==> config.mk <==
export PLATFORM = asap7
export DESIGN_NAME = arbitro_turno
export DESIGN_NICKNAME = d
export VERILOG_FILES = /design/src/rtl/arbitro_turno.sv
export SDC_FILE = /design/constraint.sdc
export NUM_CORES = 1
export LEC_CHECK = 0
export BUFFER_PORTS_ARGS = -buffer_cell BUFx3_ASAP7_75t_R
export CORE_MARGIN = 2
export CORE_UTILIZATION = 51
export CORNER = BC
export DETAILED_ROUTE_END_ITERATION = 8
export GPL_ROUTABILITY_DRIVEN = 0
export PLACE_DENSITY_LB_ADDON = 0.05
export RECOVER_POWER = 50
export SYNTH_ARGS = -nofsm -noshare
export SYNTH_HDL_FRONTEND = slang
export SYNTH_SLANG_ARGS = --single-unit
==> constraint.sdc <==
# times in ps, capacitances in fF
create_clock -name clock -period 623 [get_ports clock]
set_input_delay 93.45 -clock clock [delete_from_list [all_inputs] [get_ports clock]]
set_output_delay 93.45 -clock clock [all_outputs]
set_load 0.5 [all_outputs]
==> src/rtl/arbitro_turno.sv <==
// Turn controller for a two-player chess clock: whose turn it is, per-player
// countdown timers, move-register grant/strobe and time-expiry flags.
module arbitro_turno #(
    parameter int W             = 12,
    parameter int TEMPO_INICIAL = 600,
    parameter int INCREMENTO    = 5
) (
    input  logic         clock,
    input  logic         reset,
    input  logic         iniciar,
    input  logic         tick,
    input  logic         req_branca,
    input  logic         req_preta,
    input  logic         pausar,
    input  logic         jogada_valida,
    input  logic         jogada_invalida,
    output logic         gnt_branca,
    output logic         gnt_preta,
    output logic         registraJ,
    output logic         vez,
    output logic [W-1:0] tempo_branca,
    output logic [W-1:0] tempo_preta,
    output logic         fim_branca,
    output logic         fim_preta,
    output logic         em_jogo,
    output logic [3:0]   db_estado
);

    typedef enum logic [3:0] {
        OCIOSO   = 4'h0,
        PREPARA  = 4'h1,
        VEZ      = 4'h2,
        REGISTRA = 4'h3,
        VALIDA   = 4'h4,
        TROCA    = 4'h5,
        PAUSA    = 4'h6,
        FIM      = 4'hF
    } estado_t;

    localparam logic [W-1:0] TEMPO_MAX   = '1;
    localparam logic [W-1:0] TEMPO_CARGA = W'(TEMPO_INICIAL);
    // Clamp the increment so its extended form never wraps before saturation.
    localparam int           INC_SAT     = (INCREMENTO > (2**W - 1)) ? (2**W - 1) : INCREMENTO;
    localparam logic [W:0]   INC_EXT     = (W+1)'(INC_SAT);

    estado_t      estado_q, estado_d;
    logic         vez_q, vez_d;
    logic [W-1:0] tempo_b_q, tempo_b_d;
    logic [W-1:0] tempo_p_q, tempo_p_d;
    logic         fim_b_q, fim_b_d;
    logic         fim_p_q, fim_p_d;

    logic         conta;
    logic         expira;
    logic         req_vez;
    logic [W-1:0] tempo_vez;

    function automatic logic [W-1:0] soma_sat(input logic [W-1:0] t);
        logic [W:0] s;
        s = {1'b0, t} + INC_EXT;
        return s[W] ? TEMPO_MAX : s[W-1:0];
    endfunction

    always_ff @(posedge clock or negedge reset) begin
        if (!reset) begin
            estado_q  <= OCIOSO;
            vez_q     <= 1'b0;
            tempo_b_q <= '0;
            tempo_p_q <= '0;
            fim_b_q   <= 1'b0;
            fim_p_q   <= 1'b0;
        end else begin
            estado_q  <= estado_d;
            vez_q     <= vez_d;
            tempo_b_q <= tempo_b_d;
            tempo_p_q <= tempo_p_d;
            fim_b_q   <= fim_b_d;
            fim_p_q   <= fim_p_d;
        end
    end

    always_comb begin
        estado_d  = estado_q;
        vez_d     = vez_q;
        tempo_b_d = tempo_b_q;
        tempo_p_d = tempo_p_q;
        fim_b_d   = fim_b_q;
        fim_p_d   = fim_p_q;

        tempo_vez = vez_q ? tempo_p_q : tempo_b_q;
        req_vez   = vez_q ? req_preta : req_branca;
        conta     = tick && (estado_q == VEZ || estado_q == REGISTRA || estado_q == VALIDA)
                    && (tempo_vez != '0);
        expira    = conta && (tempo_vez == W'(1));

        if (conta) begin
            if (vez_q) tempo_p_d = tempo_p_q - W'(1);
            else       tempo_b_d = tempo_b_q - W'(1);
        end

        case (estado_q)
            OCIOSO: begin
                if (iniciar) estado_d = PREPARA;
            end
            PREPARA: begin
                tempo_b_d = TEMPO_CARGA;
                tempo_p_d = TEMPO_CARGA;
                vez_d     = 1'b0;
                fim_b_d   = 1'b0;
                fim_p_d   = 1'b0;
                estado_d  = VEZ;
            end
            VEZ: begin
                if (pausar)       estado_d = PAUSA;
                else if (req_vez) estado_d = REGISTRA;
            end
            REGISTRA: begin
                estado_d = VALIDA;
            end
            VALIDA: begin
                if (jogada_valida)        estado_d = TROCA;
                else if (jogada_invalida) estado_d = VEZ;
            end
            TROCA: begin
                if (vez_q) tempo_p_d = soma_sat(tempo_p_q);
                else       tempo_b_d = soma_sat(tempo_b_q);
                vez_d    = ~vez_q;
                estado_d = VEZ;
            end
            PAUSA: begin
                if (!pausar) estado_d = VEZ;
            end
            FIM: begin
                if (iniciar) estado_d = PREPARA;
            end
            default: begin
                estado_d = OCIOSO;
            end
        endcase

        // Expiry overrides any request, verdict or pause seen on the same edge.
        if (expira) begin
            estado_d = FIM;
            if (vez_q) fim_p_d = 1'b1;
            else       fim_b_d = 1'b1;
        end
    end

    assign gnt_branca   = (estado_q == REGISTRA || estado_q == VALIDA) && !vez_q;
    assign gnt_preta    = (estado_q == REGISTRA || estado_q == VALIDA) &&  vez_q;
    assign registraJ    = (estado_q == REGISTRA);
    assign vez          = vez_q;
    assign tempo_branca = tempo_b_q;
    assign tempo_preta  = tempo_p_q;
    assign fim_branca   = fim_b_q;
    assign fim_preta    = fim_p_q;
    assign em_jogo      = (estado_q == VEZ) || (estado_q == REGISTRA) || (estado_q == VALIDA)
                          || (estado_q == TROCA) || (estado_q == PAUSA);
    assign db_estado    = estado_q;

endmodule
==> asap7_excerpts/config.mk <==
# Some lines of asap7/config.mk
# The design's config.mk overrides what is set with ?=.
export DONT_USE_CELLS          = *x1p*_ASAP7* *xp*_ASAP7*
export DONT_USE_CELLS          += SDF* ICG*
export PLACE_DENSITY ?= 0.60
export MIN_ROUTING_LAYER       ?= M2
export MIN_CLK_ROUTING_LAYER   ?= M4
export MAX_ROUTING_LAYER       ?= M7
==> asap7_excerpts/tech.lef <==
# Some lines of asap7/lef/asap7_tech_1x_201209.lef
LAYER M1
  TYPE ROUTING ;
  DIRECTION VERTICAL ;
  PITCH 0.036 ;
  WIDTH 0.018 ;
END M1
LAYER M2
  TYPE ROUTING ;
  DIRECTION HORIZONTAL ;
  WIDTH 0.018 ;
  PITCH 0.045 0.036 ;
END M2
LAYER M3
  TYPE ROUTING ;
  DIRECTION VERTICAL ;
  PITCH 0.036 ;
  WIDTH 0.018 ;
END M3
LAYER M4
  TYPE ROUTING ;
  DIRECTION HORIZONTAL ;
  PITCH 0.048 ;
  WIDTH 0.024 ;
END M4
LAYER M5
  TYPE ROUTING ;
  DIRECTION VERTICAL ;
  PITCH 0.048 ;
  WIDTH 0.024 ;
END M5
LAYER M6
  TYPE ROUTING ;
  DIRECTION HORIZONTAL ;
  PITCH 0.064 ;
  WIDTH 0.032 ;
END M6
LAYER M7
  TYPE ROUTING ;
  DIRECTION VERTICAL ;
  PITCH 0.064 ;
  WIDTH 0.032 ;
  TYPE ROUTING ;
  DIRECTION VERTICAL ;
END M7
# Some lines of asap7/lef/asap7sc7p5t_28_R_1x_220121a.lef
SITE asap7sc7p5t
  CLASS CORE ;
  SIZE 0.054 BY 0.270 ;
END asap7sc7p5t
==> asap7_excerpts/setRC.tcl <==
# Some lines of asap7/setRC.tcl
# Resistance in kohm and capacitance in fF, per um of wire. Final timing uses extracted values instead.
set_layer_rc -layer M2 -resistance 4.62311E-02 -capacitance 1.84542E-01
set_layer_rc -layer M3 -resistance 3.63251E-02 -capacitance 1.53955E-01
set_layer_rc -layer M4 -resistance 2.03083E-02 -capacitance 1.89434E-01
set_layer_rc -layer M5 -resistance 1.93005E-02 -capacitance 1.71593E-01
set_layer_rc -layer M6 -resistance 1.18619E-02 -capacitance 1.76146E-01
set_layer_rc -layer M7 -resistance 1.25311E-02 -capacitance 1.47030E-01
set_wire_rc -signal -resistance 3.23151E-02 -capacitance 1.73323E-01
set_wire_rc -clock -resistance 5.13971E-02 -capacitance 1.44549E-01
==> asap7_excerpts/cells.lib <==
/* Parts of the Liberty data used for synthesis and timing (excerpt, values as in the source).
   Cells: for some kinds of gate, the type with the most instances after synthesis of the first run.
   It also covers part of the worst setup path after synthesis of the first run. Delay tables are
   given for some arcs of that path. Where several tables fit an arc's edges, the slowest sets its
   delay; tables that set no delay on this path are left out. The other tables are samples, cut to
   their first index points. All files have the units and conditions of the first. Everything else
   is left out. */
/* asap7/lib/NLDM/asap7sc7p5t_AO_RVT_FF_nldm_211120.lib.gz */
library (asap7sc7p5t_AO_RVT_FF_nldm_211120) {
  delay_model : table_lookup;
  capacitive_load_unit (1,ff);
  leakage_power_unit : "1pW";
  time_unit : "1ps";
  voltage_unit : "1V";
  input_threshold_pct_fall : 50;
  input_threshold_pct_rise : 50;
  nom_temperature : 0;
  nom_voltage : 0.77;
  output_threshold_pct_fall : 50;
  output_threshold_pct_rise : 50;
  slew_lower_threshold_pct_fall : 10;
  slew_lower_threshold_pct_rise : 10;
  slew_upper_threshold_pct_fall : 90;
  slew_upper_threshold_pct_rise : 90;
  operating_conditions (PVT_0P77V_0C) {
    process : 1;
    temperature : 0;
    voltage : 0.77;
  }
  cell (AO21x1_ASAP7_75t_R) {
    area : 0.08748;
    leakage_power () {
      value : 82.0151;
    }
    pin (Y) {
      direction : output;
      function : "(A1 * A2) + (B)";
    }
    pin (A1) {
      direction : input;
      capacitance : 0.620008;
    }
    pin (A2) {
      direction : input;
      capacitance : 0.634173;
    }
    pin (B) {
      direction : input;
      capacitance : 0.634463;
    }
  }
}
/* asap7/lib/NLDM/asap7sc7p5t_INVBUF_RVT_FF_nldm_220122.lib.gz */
library (asap7sc7p5t_INVBUF_RVT_FF_nldm_211120) {
  cell (INVx1_ASAP7_75t_R) {
    area : 0.04374;
    leakage_power () {
      value : 32.6162;
    }
    pin (Y) {
      direction : output;
      function : "!A";
    }
    pin (A) {
      direction : input;
      capacitance : 0.683716;
    }
  }
}
/* asap7/lib/NLDM/asap7sc7p5t_SIMPLE_RVT_FF_nldm_211120.lib.gz */
library (asap7sc7p5t_SIMPLE_RVT_FF_nldm_250407) {
  lu_table_template (delay_template_7x7) {
    variable_1 : input_net_transition;
    variable_2 : total_output_net_capacitance;
  }
  power_lut_template (power_template_7x7) {
    variable_1 : input_transition_time;
    variable_2 : total_output_net_capacitance;
  }
  cell (AND4x1_ASAP7_75t_R) {
    area : 0.10206;
    pin (Y) {
      direction : output;
      function : "(A * B * C * D)";
      timing () {
        related_pin : "C";
        timing_sense : positive_unate;
        timing_type : combinational;
        cell_rise (delay_template_7x7) {
          index_1 ("5, 10, 20, 40, 80, 160, 320");
          index_2 ("0.72, 1.44, 2.88, 5.76, 11.52, 23.04, 46.08");
          values ( \
            "21.228, 24.1138, 28.9572, 37.3467, 52.886, 83.1932, 143.601", \
            "21.9798, 24.868, 29.7015, 38.0986, 53.6316, 83.9564, 144.355", \
            "23.4164, 26.2972, 31.1271, 39.5331, 55.0666, 85.3881, 145.799", \
            "25.615, 28.5882, 33.5261, 42.048, 57.6613, 87.979, 148.364", \
            "29.1102, 32.1489, 37.1619, 45.7675, 61.5482, 92.0354, 152.426", \
            "34.3787, 37.5717, 42.7477, 51.4943, 67.2519, 97.8454, 158.496", \
            "41.9928, 45.6135, 51.1884, 60.309, 76.4172, 107.058, 167.746" \
          );
        }
      }
    }
    pin (A) {
      direction : input;
      capacitance : 0.65759;
    }
    pin (B) {
      direction : input;
      capacitance : 0.613859;
    }
    pin (C) {
      direction : input;
      capacitance : 0.612111;
    }
    pin (D) {
      direction : input;
      capacitance : 0.630056;
    }
  }
  cell (OR3x1_ASAP7_75t_R) {
    area : 0.08748;
    cell_leakage_power : 72.8067;
    leakage_power () {
      value : 72.8067;
    }
    pin (Y) {
      direction : output;
      function : "(A) + (B) + (C)";
      internal_power () {
        related_pin : "C";
        rise_power (power_template_7x7) {
          index_1 ("5, 10, 20");
          index_2 ("0.72, 1.44, 2.88");
          values ( \
            "0.327337, 0.338049, 0.346841", \
            "0.319188, 0.327706, 0.337795", \
            "0.311544, 0.319161, 0.328549" \
          );
        }
      }
    }
    pin (A) {
      direction : input;
      capacitance : 0.653695;
    }
    pin (B) {
      direction : input;
      capacitance : 0.613187;
    }
    pin (C) {
      direction : input;
      capacitance : 0.646268;
    }
  }
  cell (XNOR2x1_ASAP7_75t_R) {
    area : 0.17496;
    pin (Y) {
      direction : output;
      function : "(A * B) + (!A * !B)";
      timing () {
        related_pin : "B";
        timing_sense : positive_unate;
        timing_type : combinational;
        when : "A";
        cell_rise (delay_template_7x7) {
          index_1 ("5, 10, 20, 40, 80, 160, 320");
          index_2 ("0.72, 1.44, 2.88, 5.76, 11.52, 23.04, 46.08");
          values ( \
            "14.3222, 15.7682, 18.2231, 22.494, 30.3464, 45.5787, 75.8628", \
            "15.2475, 16.6891, 19.1478, 23.4367, 31.2991, 46.5346, 76.8268", \
            "16.9695, 18.4264, 20.9045, 25.2026, 33.086, 48.3294, 78.6228", \
            "19.5197, 21.0044, 23.5344, 27.9265, 35.9312, 51.2158, 81.4997", \
            "23.2016, 24.7284, 27.3424, 31.7906, 39.8175, 55.2088, 85.5677", \
            "27.9449, 29.6063, 32.3423, 36.9622, 45.0867, 60.4646, 90.863", \
            "33.4665, 35.3585, 38.4442, 43.3694, 51.7756, 67.3256, 97.8166" \
          );
        }
      }
    }
    pin (A) {
      direction : input;
      capacitance : 1.68122;
    }
    pin (B) {
      direction : input;
      capacitance : 1.69924;
    }
  }
}
/* asap7/lib/NLDM/asap7sc7p5t_SEQ_RVT_FF_nldm_220123.lib */
library (asap7sc7p5t_SEQ_RVT_FF_nldm_220123) {
  power_lut_template (passive_power_template_7x1) {
    variable_1 : input_transition_time;
  }
  cell (DFFASRHQNx1_ASAP7_75t_R) {
    area : 0.37908;
    leakage_power () {
      value : 190.671;
    }
    pin (QN) {
      direction : output;
      function : "IQN";
    }
    pin (CLK) {
      direction : input;
      capacitance : 0.503152;
      internal_power () {
        when : "(!D * !RESETN * !SETN * !QN)";
        rise_power (passive_power_template_7x1) {
          index_1 ("5, 10");
          values ( \
            "0.3345, 0.32966" \
          );
        }
      }
    }
    pin (D) {
      direction : input;
      capacitance : 0.623429;
    }
    pin (RESETN) {
      direction : input;
      capacitance : 0.802909;
    }
    pin (SETN) {
      direction : input;
      capacitance : 1.16446;
    }
    ff (IQN,IQNN) {
      clear : "!SETN";
      clocked_on : "CLK";
      next_state : "!D";
      preset : "!RESETN";
    }
  }
}
=== Word level (Yosys, flattened, before mapping) ===
Index checks and enable logic that the tools add are counted.

* Input bits: 9
* Bits in registers: 31
* Logic and storage cells: 67

* $add $sub $neg: 4
* Eq/ne operators: 12
* Bitwise logic cells: 1
* Mux-type cells: 27
* Reductions and logical operators: 17

{| class="wikitable"
|+ Operator list
! operator !! count
|-
| two-way mux 12 bit || 9
|-
| case mux 12 bit (2 select lines) || 2
|-
| two-way mux 4 bit || 7
|-
| adder 12 x 3 -> 13 bit, second input constant || 2
|-
| case mux 4 bit (6 select lines) || 1
|-
| subtractor 12 x 1 -> 12 bit, second input constant || 2
|-
| equality test 12 x 1 -> 1 bit, second input constant || 1
|-
| equality test 4 x 3 -> 1 bit, second input constant || 3
|-
| nonzero test 12 bit || 1
|-
| equality test 4 x 2 -> 1 bit, second input constant || 2
|-
| != test 4 bit, second input constant || 2
|-
| two-way mux 1 bit || 7
|-
| logical AND 1 bit || 5
|-
| logical OR 1 bit || 5
|-
| equality test 4 x 1 -> 1 bit, second input constant || 1
|-
| equality test 4 bit, second input constant || 1
|-
| zero test 4 bit || 1
|-
| AND reduction 4 bit || 1
|-
| OR reduction 2 bit || 2
|-
| != test 3 x 1 -> 1 bit, second input constant || 1
|-
| != test 3 bit, second input constant || 1
|-
| case mux 1 bit (2 select lines) || 1
|-
| nonzero test 2 bit || 1
|-
| zero test 1 bit || 1
|-
| inverter 1 bit || 1
|}

=== Depth between registers and ports, before layout ===
Gate-level depths: netlist of the first run.

* Depth after elaboration: 8
* Gate-level depth with buffers: 7
* Depth with buffers taken out: 6

=== Least setup slack after synthesis of the first run ===
Ideal clock, no wire load.

* Path type: input-to-reg
* Start point: in tick
* End point: reg tempo_b_q[7] (netlist: tempo_branca[7])
* Data arrival time: 211.7 ps
* Path buffers: 0
* Cell stages on the path: 6
* Slack: 396.4 ps
* Data required time: 608.1 ps
* Path through: AND4x1 > AND2x2 > OA211x2 > AND4x1 > XNOR2x1 > AO32x1

* Word-level cells in the longest chain between the ends: 5

{| class="wikitable"
|+ RTL lines
! item !! RTL line !! RTL
|-
| start, declared || 11 || <nowiki>input logic tick,</nowiki>
|-
| logical AND 1 bit (*) || 92 || <nowiki>conta = tick && (estado_q == VEZ || estado_q == REGISTRA || estado_q == VALIDA)</nowiki>
|-
| logical AND 1 bit (*) || 93 || <nowiki>&& (tempo_vez != '0);</nowiki>
|-
| two-way mux 12 bit (*) || 96 || <nowiki>if (conta) begin</nowiki>
|-
| two-way mux 12 bit || 125 || <nowiki>if (vez_q) tempo_p_d = soma_sat(tempo_p_q);</nowiki>
|-
| case mux 12 bit (2 select lines) (*) || 101 || <nowiki>case (estado_q)</nowiki>
|-
| via tempo_b_d[7] || 48 || <nowiki>logic [W-1:0] tempo_b_q, tempo_b_d;</nowiki>
|-
| end signal, assigned || 75 || <nowiki>tempo_b_q <= tempo_b_d;</nowiki>
|-
| end, declared || 48 ||
|}

The timed path passes the listed nets; every way through them passes the cells marked *.
A chain may end at the register's enable or synchronous reset.

=== Worst setup path in the final report of the first run ===
* Start point: reg vez_q (netlist: vez)
* End point: out gnt_preta

* Word-level cells in the longest chain between the ends: 1

{| class="wikitable"
|+ RTL lines
! item !! RTL line !! RTL
|-
| start, declared || 47 || <nowiki>logic vez_q, vez_d;</nowiki>
|-
| start signal, assigned || 74 || <nowiki>vez_q <= vez_d;</nowiki>
|-
| logical AND 1 bit || 150 || <nowiki>assign gnt_preta = (estado_q == REGISTRA || estado_q == VALIDA) && vez_q;</nowiki>
|-
| end, declared || 18 || <nowiki>output logic gnt_preta,</nowiki>
|}

No other way between the ends.

=== The excerpt's cells in the synthesized netlist of the first run ===
{| class="wikitable"
|+ Instances and area
! cell type !! count !! area of all instances (um2)
|-
| INVx1 || 39 || 1.706
|-
| DFFASRHQNx1 || 31 || 11.751
|-
| OR3x1 || 26 || 2.274
|-
| AO21x1 || 25 || 2.187
|-
| AND4x1 || 8 || 0.816
|-
| XNOR2x1 || 4 || 0.700
|-
| types not in the excerpt (36) || 196 || 21.083
|-
| all cells || 329 || 40.518
|}

=== Worst setup path after synthesis of the first run, arc by arc ===
Ideal clock, no wire load.

* Path type: input-to-reg
* Input arrival: 93.4 ps

{| class="wikitable"
|+ Arcs
! cell type !! pins !! transitions !! input transition (ps) !! load (fF) !! arc delay (ps)
|-
| AND4x1 || C -> Y || rise -> rise || 0.0 || 1.20 || 22.4
|-
| AND2x2 || A -> Y || rise -> rise || 13.6 || 0.45 || 14.5
|-
| OA211x2 || C -> Y || rise -> rise || 6.0 || 1.85 || 21.2
|-
| AND4x1 || D -> Y || rise -> rise || 11.7 || 1.68 || 26.0
|-
| XNOR2x1 || B -> Y || rise -> rise || 16.6 || 0.49 || 15.9
|-
| AO32x1 || B1 -> Y || rise -> rise || 10.8 || 0.62 || 18.2
|}

* Data arrival time: 211.7 ps
* Data required time: 608.1 ps
* Slack: 396.4 ps

==> results.ini, run 1 <==
[synth]
avgSynthCellArea_um2=0.123
synth_warnings=1
synth-async-reset-ratio_pct=100
synth_ff_type=DFFASRHQNx1
synth_cell_types=42
yosysSeqAreaShare_pct=29.0
ys_ff_latch=31
syn_inst=329
syn-cell-area_um2=40.5

[critical_path]
crit_arrival_ps=250
startpoint_type=flop
critPathKind=reg -> out
endpoint_kind=output pin
cp_max_fo=21
required_ps=530

[grt]
grt_first_pass_wirelength_um=1520
grt_max_degree=32
grt_overflow=0
grt_pass1_vias=2967
track_usage_pct=6.92

[final_layout]
layout_commonest_cell=INVx1
area_growth_pct=11.7
finalCoreUtilization_pct=59.2
layout_common_cells=INVx1 (39), DFFASRHQNx1 (31), TIEHIx1 (31)
fin_nets=393
diodes=0
fillerInstances=472
drive_gt1_share_pct=31.3

[sta]
setup_tns_ps=0
slew_headroom_pct=62.5
rsz0062_at_grt=false
slew_viol_final=0
worst_slew_pin_slew_ps=120
period_needed_ps=343
hold_viol_final=0
finClkSkew_ps=3.25
setup_viol=0
fmaxAchievable_mhz=2910
period_share_pct=55.1

[worst_hold_path]
hp-class=reg -> reg

[power]
irDropWorstVdd_uv=2250
powerDensity_nw_per_um2=11000
cellLeakagePower_uw=0.0252
totalPowerFinal_uw=499

[clocking]
cts_tree=built
path_clk_slew_ps=23
numCtsBuffers=5
htree_num_levels=2
cts_setup_buffers=0
root_buffer=BUFx2
cts_resized=0
hold_buffers=0
ctsLongestPathBuffers=2
clk_latency_ps=38
clock_sinks=31

[run_status]
status=finished, final reports clean

[placement]
io_buffers=43
dp_hpwl_um=681

[detailed_routing]
wl_m3_um=450
wl_m2_um=360
drtIter0Drc=169
vias_per_cell=7.37
vias=3300
route.detailed.drc=0
post_drt_wl_per_cell_um=2.07
antenna_left=0
wl_um=927
firstDrtPassIters=4
wl_m4_um=97

[floorplan]
dieArea_um2=167
placementRows=32
core_area_um2=76.5
ios=44
die_h_um=12.9
fp.dieW_um=12.9
start_util_pct=53.0

[run]
drv_cap=0

[critical path, cell delays in order (launching register included)]
cell	delay (ps)
DFFASRHQNx1	94
INVx1	71
OA21x2	30
BUFx3	13
[metrics by stage]
stage | instances | worst slack, ps | hold slack (ps) | cell area [um^2]
6_report | 448 | 280 | 46.4 | 45.3
5_1_grt | 448 | 271 | 48.9 | 45.3
4_1_cts | 448 | 281 | 46.7 | 45.5
3_5_place_dp | 441 | 307 | 45.9 | 45.0
3_3_place_gp | 441 | 312 | 45.3 | 45.0
2_1_floorplan | 359 | 396 | 42.6 | 41.8
[path summary, 6_finish.rpt]
path | from | to | slack (ps) | cells past startpoint
worst max-delay path | vez | gnt_preta | 280 | 3
worst min-delay path | tempo_preta[6] | tempo_preta[6] | 46 | 1
worst max register to register | vez | tempo_preta[2] | 300 | 6
worst min register to register | tempo_preta[6] | tempo_preta[6] | 46 | 1
max in group asynchronous | reset | tempo_branca[3] | 531 | 1
min in group asynchronous | reset | tempo_preta[6] | 71 | 1
[Yosys cell counts, drive strengths merged, types with 3 or more instances]
master	count	share of area (%)
INV	42	4.7
DFFASRHQN	31	29
AO21	26	5.6
OR3	26	5.6
BUF	25	6.0
AND3	21	4.6
NAND2	19	4.1
OA21	14	3.5
AND2	13	2.8
AND4	13	3.5
OAI21	12	3.5
XNOR2	11	4.5
OR4	10	2.5
AO32	9	2.6
NOR2	9	1.9
OA211	9	2.6
OR2	8	1.7
AND5	6	2.2
AOI21	4	1.2
NAND3	4	1.6
AO221	3	1.1
AOI211	3	1.3
[metal layers]
layer  vias to the layer above  part of all wire (%)  global-route usage (%)
M1                        1242                     -                       -
M2                        1843                    39                    16.2
M3                         188                    49                    13.4
M4                          27                    10                    2.65
M5                           0                   2.0                    1.45
M6                           0                     0                       0
M7                           -                     0                       0
[power breakdown]
part           total [uW]  internal [uW]  switching, uW
logic                 286            155            131
clock network        40.9           13.7           27.2
registers             172            102           70.4
total                 499            271            228
[kinds of logic (layout without fill, tap and decap cells)]
logic type / count (synthesis) / in the layout / synth area share [%]
and+or+nand+nor: 131 / 131 / 31.2
AOI/OAI and AO/OA: 87 / 87 / 24.1
buffers and inverters: 67 / 92 / 10.7
DFF: 31 / 31 / 29.0
xor gates and xnor gates: 12 / 12 / 4.89
other: 1 / 31 / 0.108
[state kept, by name, summed over array words and instances (netlist names)]
register / flops
tempo_preta: 12
fim_preta: 1
tempo_branca: 12
vez: 1
db_estado: 4
fim_branca: 1
[cell type report]
| class | count | area (um^2) | area share (%) |
|---|---|---|---|
| clock buffers | 6 | 0.437 | 0.966 |
| inverters | 42 | 1.90 | 4.19 |
| repair buffers | 43 | 3.50 | 7.73 |
| multi-input cells | 230 | 24.4 | 53.9 |
| clock inverters | 1 | 0.0729 | 0.161 |
| well taps | 64 | 1.87 | 4.12 |
| tie cells | 31 | 1.36 | 3.00 |
| flip-flops and latches | 31 | 11.8 | 26.0 |
Note: power is estimated with default switching activity, not from simulation.
==> run 2: changes to the inputs <==
==> constraint.sdc (replaced) <==
# times in ps, capacitances in fF
create_clock -name clock -period 310 [get_ports clock]
set_input_delay 46.5 -clock clock [delete_from_list [all_inputs] [get_ports clock]]
set_output_delay 46.5 -clock clock [all_outputs]
set_load 0.5 [all_outputs]
==> run 2 against run 1 <==
Die area stayed put. Cell count is 1.3% higher. Count of clock-buffer cells in the layout is 1 higher.
==> results.ini, run 2 (synthesis results as in run 1) <==
[final_layout]
diodes=0  ; unchanged
area_growth_pct=13.6
layout_commonest_cell=INVx1
fillerInstances=438  ; -7.2%
fin_nets=398  ; +1.3%
drive_gt1_share_pct=32.1  ; +0.80 points
layout_common_cells=INVx1 (40), DFFASRHQNx1 (31), TIEHIx1 (31), BUFx3 (31), OR3x1 (26)
finalCoreUtilization_pct=60.2  ; +0.99 points
finalInstanceArea_um2=46.0  ; +1.7%

[clocking]
root_buffer=BUFx2
path_clk_slew_ps=25  ; +2 ps
clk_latency_ps=39  ; about the same
cts_setup_buffers=0  ; unchanged
ctsLongestPathBuffers=2  ; unchanged
htree_num_levels=2  ; unchanged
numCtsBuffers=5  ; unchanged
cts_tree=built
hold_buffers=0  ; unchanged
clock_sinks=31  ; unchanged
cts_resized=0  ; unchanged

[placement]
pre_cts_slack_ps=68.9  ; -238 ps
post_dp_cell_area_um2=45.5  ; +0.97%
dp_hpwl_um=695  ; +2.0%
io_buffers=43  ; unchanged

[detailed_routing]
wl_um=937  ; +1.1%
vias=3331  ; +0.94%
vias_per_cell=7.34  ; -0.39%
route.detailed.drc=0  ; unchanged
antenna_left=0  ; unchanged
drtIter0Drc=137  ; -19%
post_drt_wl_per_cell_um=2.06  ; -0.26%
firstDrtPassIters=4  ; unchanged

[sta]
setup_viol=0  ; unchanged
slew_viol_final=0  ; unchanged
period_needed_ps=265
setup_ws_ps=45.3  ; -234 ps
rsz0062_at_grt=false
hold_viol_final=0  ; unchanged
fmaxAchievable_mhz=3780
slew_headroom_pct=67.2  ; +4.8 points
period_share_pct=85.4
setup_tns_ps=0  ; unchanged
worst_slew_pin_slew_ps=105  ; -15.2 ps
hold_ws_ps=22.3  ; -24.1 ps
finClkSkew_ps=3.46  ; +0.202 ps

[floorplan]
ios=44  ; unchanged
start_util_pct=53.0  ; unchanged
placementRows=32  ; unchanged
dieArea_um2=167  ; unchanged
die_h_um=12.9  ; unchanged
core_area_um2=76.5  ; unchanged
fp.dieW_um=12.9  ; unchanged

[power]
irDropWorstVdd_uv=4720  ; +110%
powerDensity_nw_per_um2=22800  ; +110%
cellLeakagePower_uw=0.0259  ; +3.0%

[critical_path]
max_stage_delay_ps=75  ; -19 ps
required_ps=264  ; -266 ps
crit_chain=INVx1 -> AND3x1 -> AND2x2 -> OA21x2 -> BUFx3
cp.buffers_inverters=2  ; unchanged
critPathKind=reg -> out
cp_slowest_cell=DFFASRHQNx1
cp_max_fo=13  ; -38%
rr_worst_depth=6  ; unchanged
endpoint_kind=output pin
startpoint_type=flop
rr_endpoint=tempo_preta[7]
r2r_start=db_estado[1]
crit_arrival_ps=218  ; -32 ps
reg2reg_slack_ps=62  ; -238 ps
critPathTopFamily=flip-flops

[run_status]
status=finished, final reports clean

[worst_hold_path]
hp-class=in -> async

[grt]
grt_max_degree=32  ; unchanged
grt_first_pass_wirelength_um=1480  ; -2.7%
track_usage_pct=6.72  ; -0.20 points
grt_pass1_vias=2937  ; -1.0%
grt_overflow=0  ; unchanged

[run]
drv_cap=0  ; unchanged

[run 2: cell types whose count changed in the layout (fill, tap and decap cells not counted)]
cell,change
BUFx12,+1
BUFx2,-2
BUFx3,+6
BUFx8,+1
INVx1,+1
INVx3,-1
[run 2: final cells by class]
class                      count  area, um^2  area share, %
sequential                    31        11.8           25.5
inverter                      42        1.87           4.05
timing repair buffer          48        3.95           8.58
clock buffer                   7       0.773           1.68
tap                           64        1.87           4.05
tie                           31        1.36           2.95
multi-input combinational    230        24.4           53.0
clock inverter                 1      0.0729          0.158
[run 2: worst max path at each step]
| stage | start | cells past startpoint | endpoint |
|---|---|---|---|
| after floorplan | db_estado[2] | 7 | tempo_preta[9] |
| after global placement | db_estado[1] | 6 | tempo_preta[7] |
| after detailed placement | db_estado[1] | 6 | tempo_preta[7] |
| after CTS | db_estado[1] | 5 | gnt_preta |
| after global routing | db_estado[1] | 5 | gnt_preta |
| final | db_estado[1] | 5 | gnt_preta |
[run 2: per-stage QoR]
stage,instances,power (uW)
2_1_floorplan,359,836
3_3_place_gp,446,944
3_5_place_dp,446,947
4_1_cts,454,1060
5_1_grt,454,1090
6_report,454,1050
[run 2: report_power, final]
| group | switching (uW) | total (uW) | internal [uW] | leakage [uW] |
|---|---|---|---|---|
| combinational | 286 | 608 | 322 | 0.0218 |
| clock | 57.9 | 118 | 59.6 | 0.000647 |
| sequential | 119 | 324 | 205 | 0.00347 |
[run 2: per-layer routing]
layer  vias to the layer above  global-route usage, %  wire length [um]
M6                           0                      0                 0
M4                          39                   2.63                99
M1                        1251                      -                 -
M5                           0                   1.47                23
M3                         215                   13.4               451
M7                           -                      0                 0
M2                        1826                   15.1               362
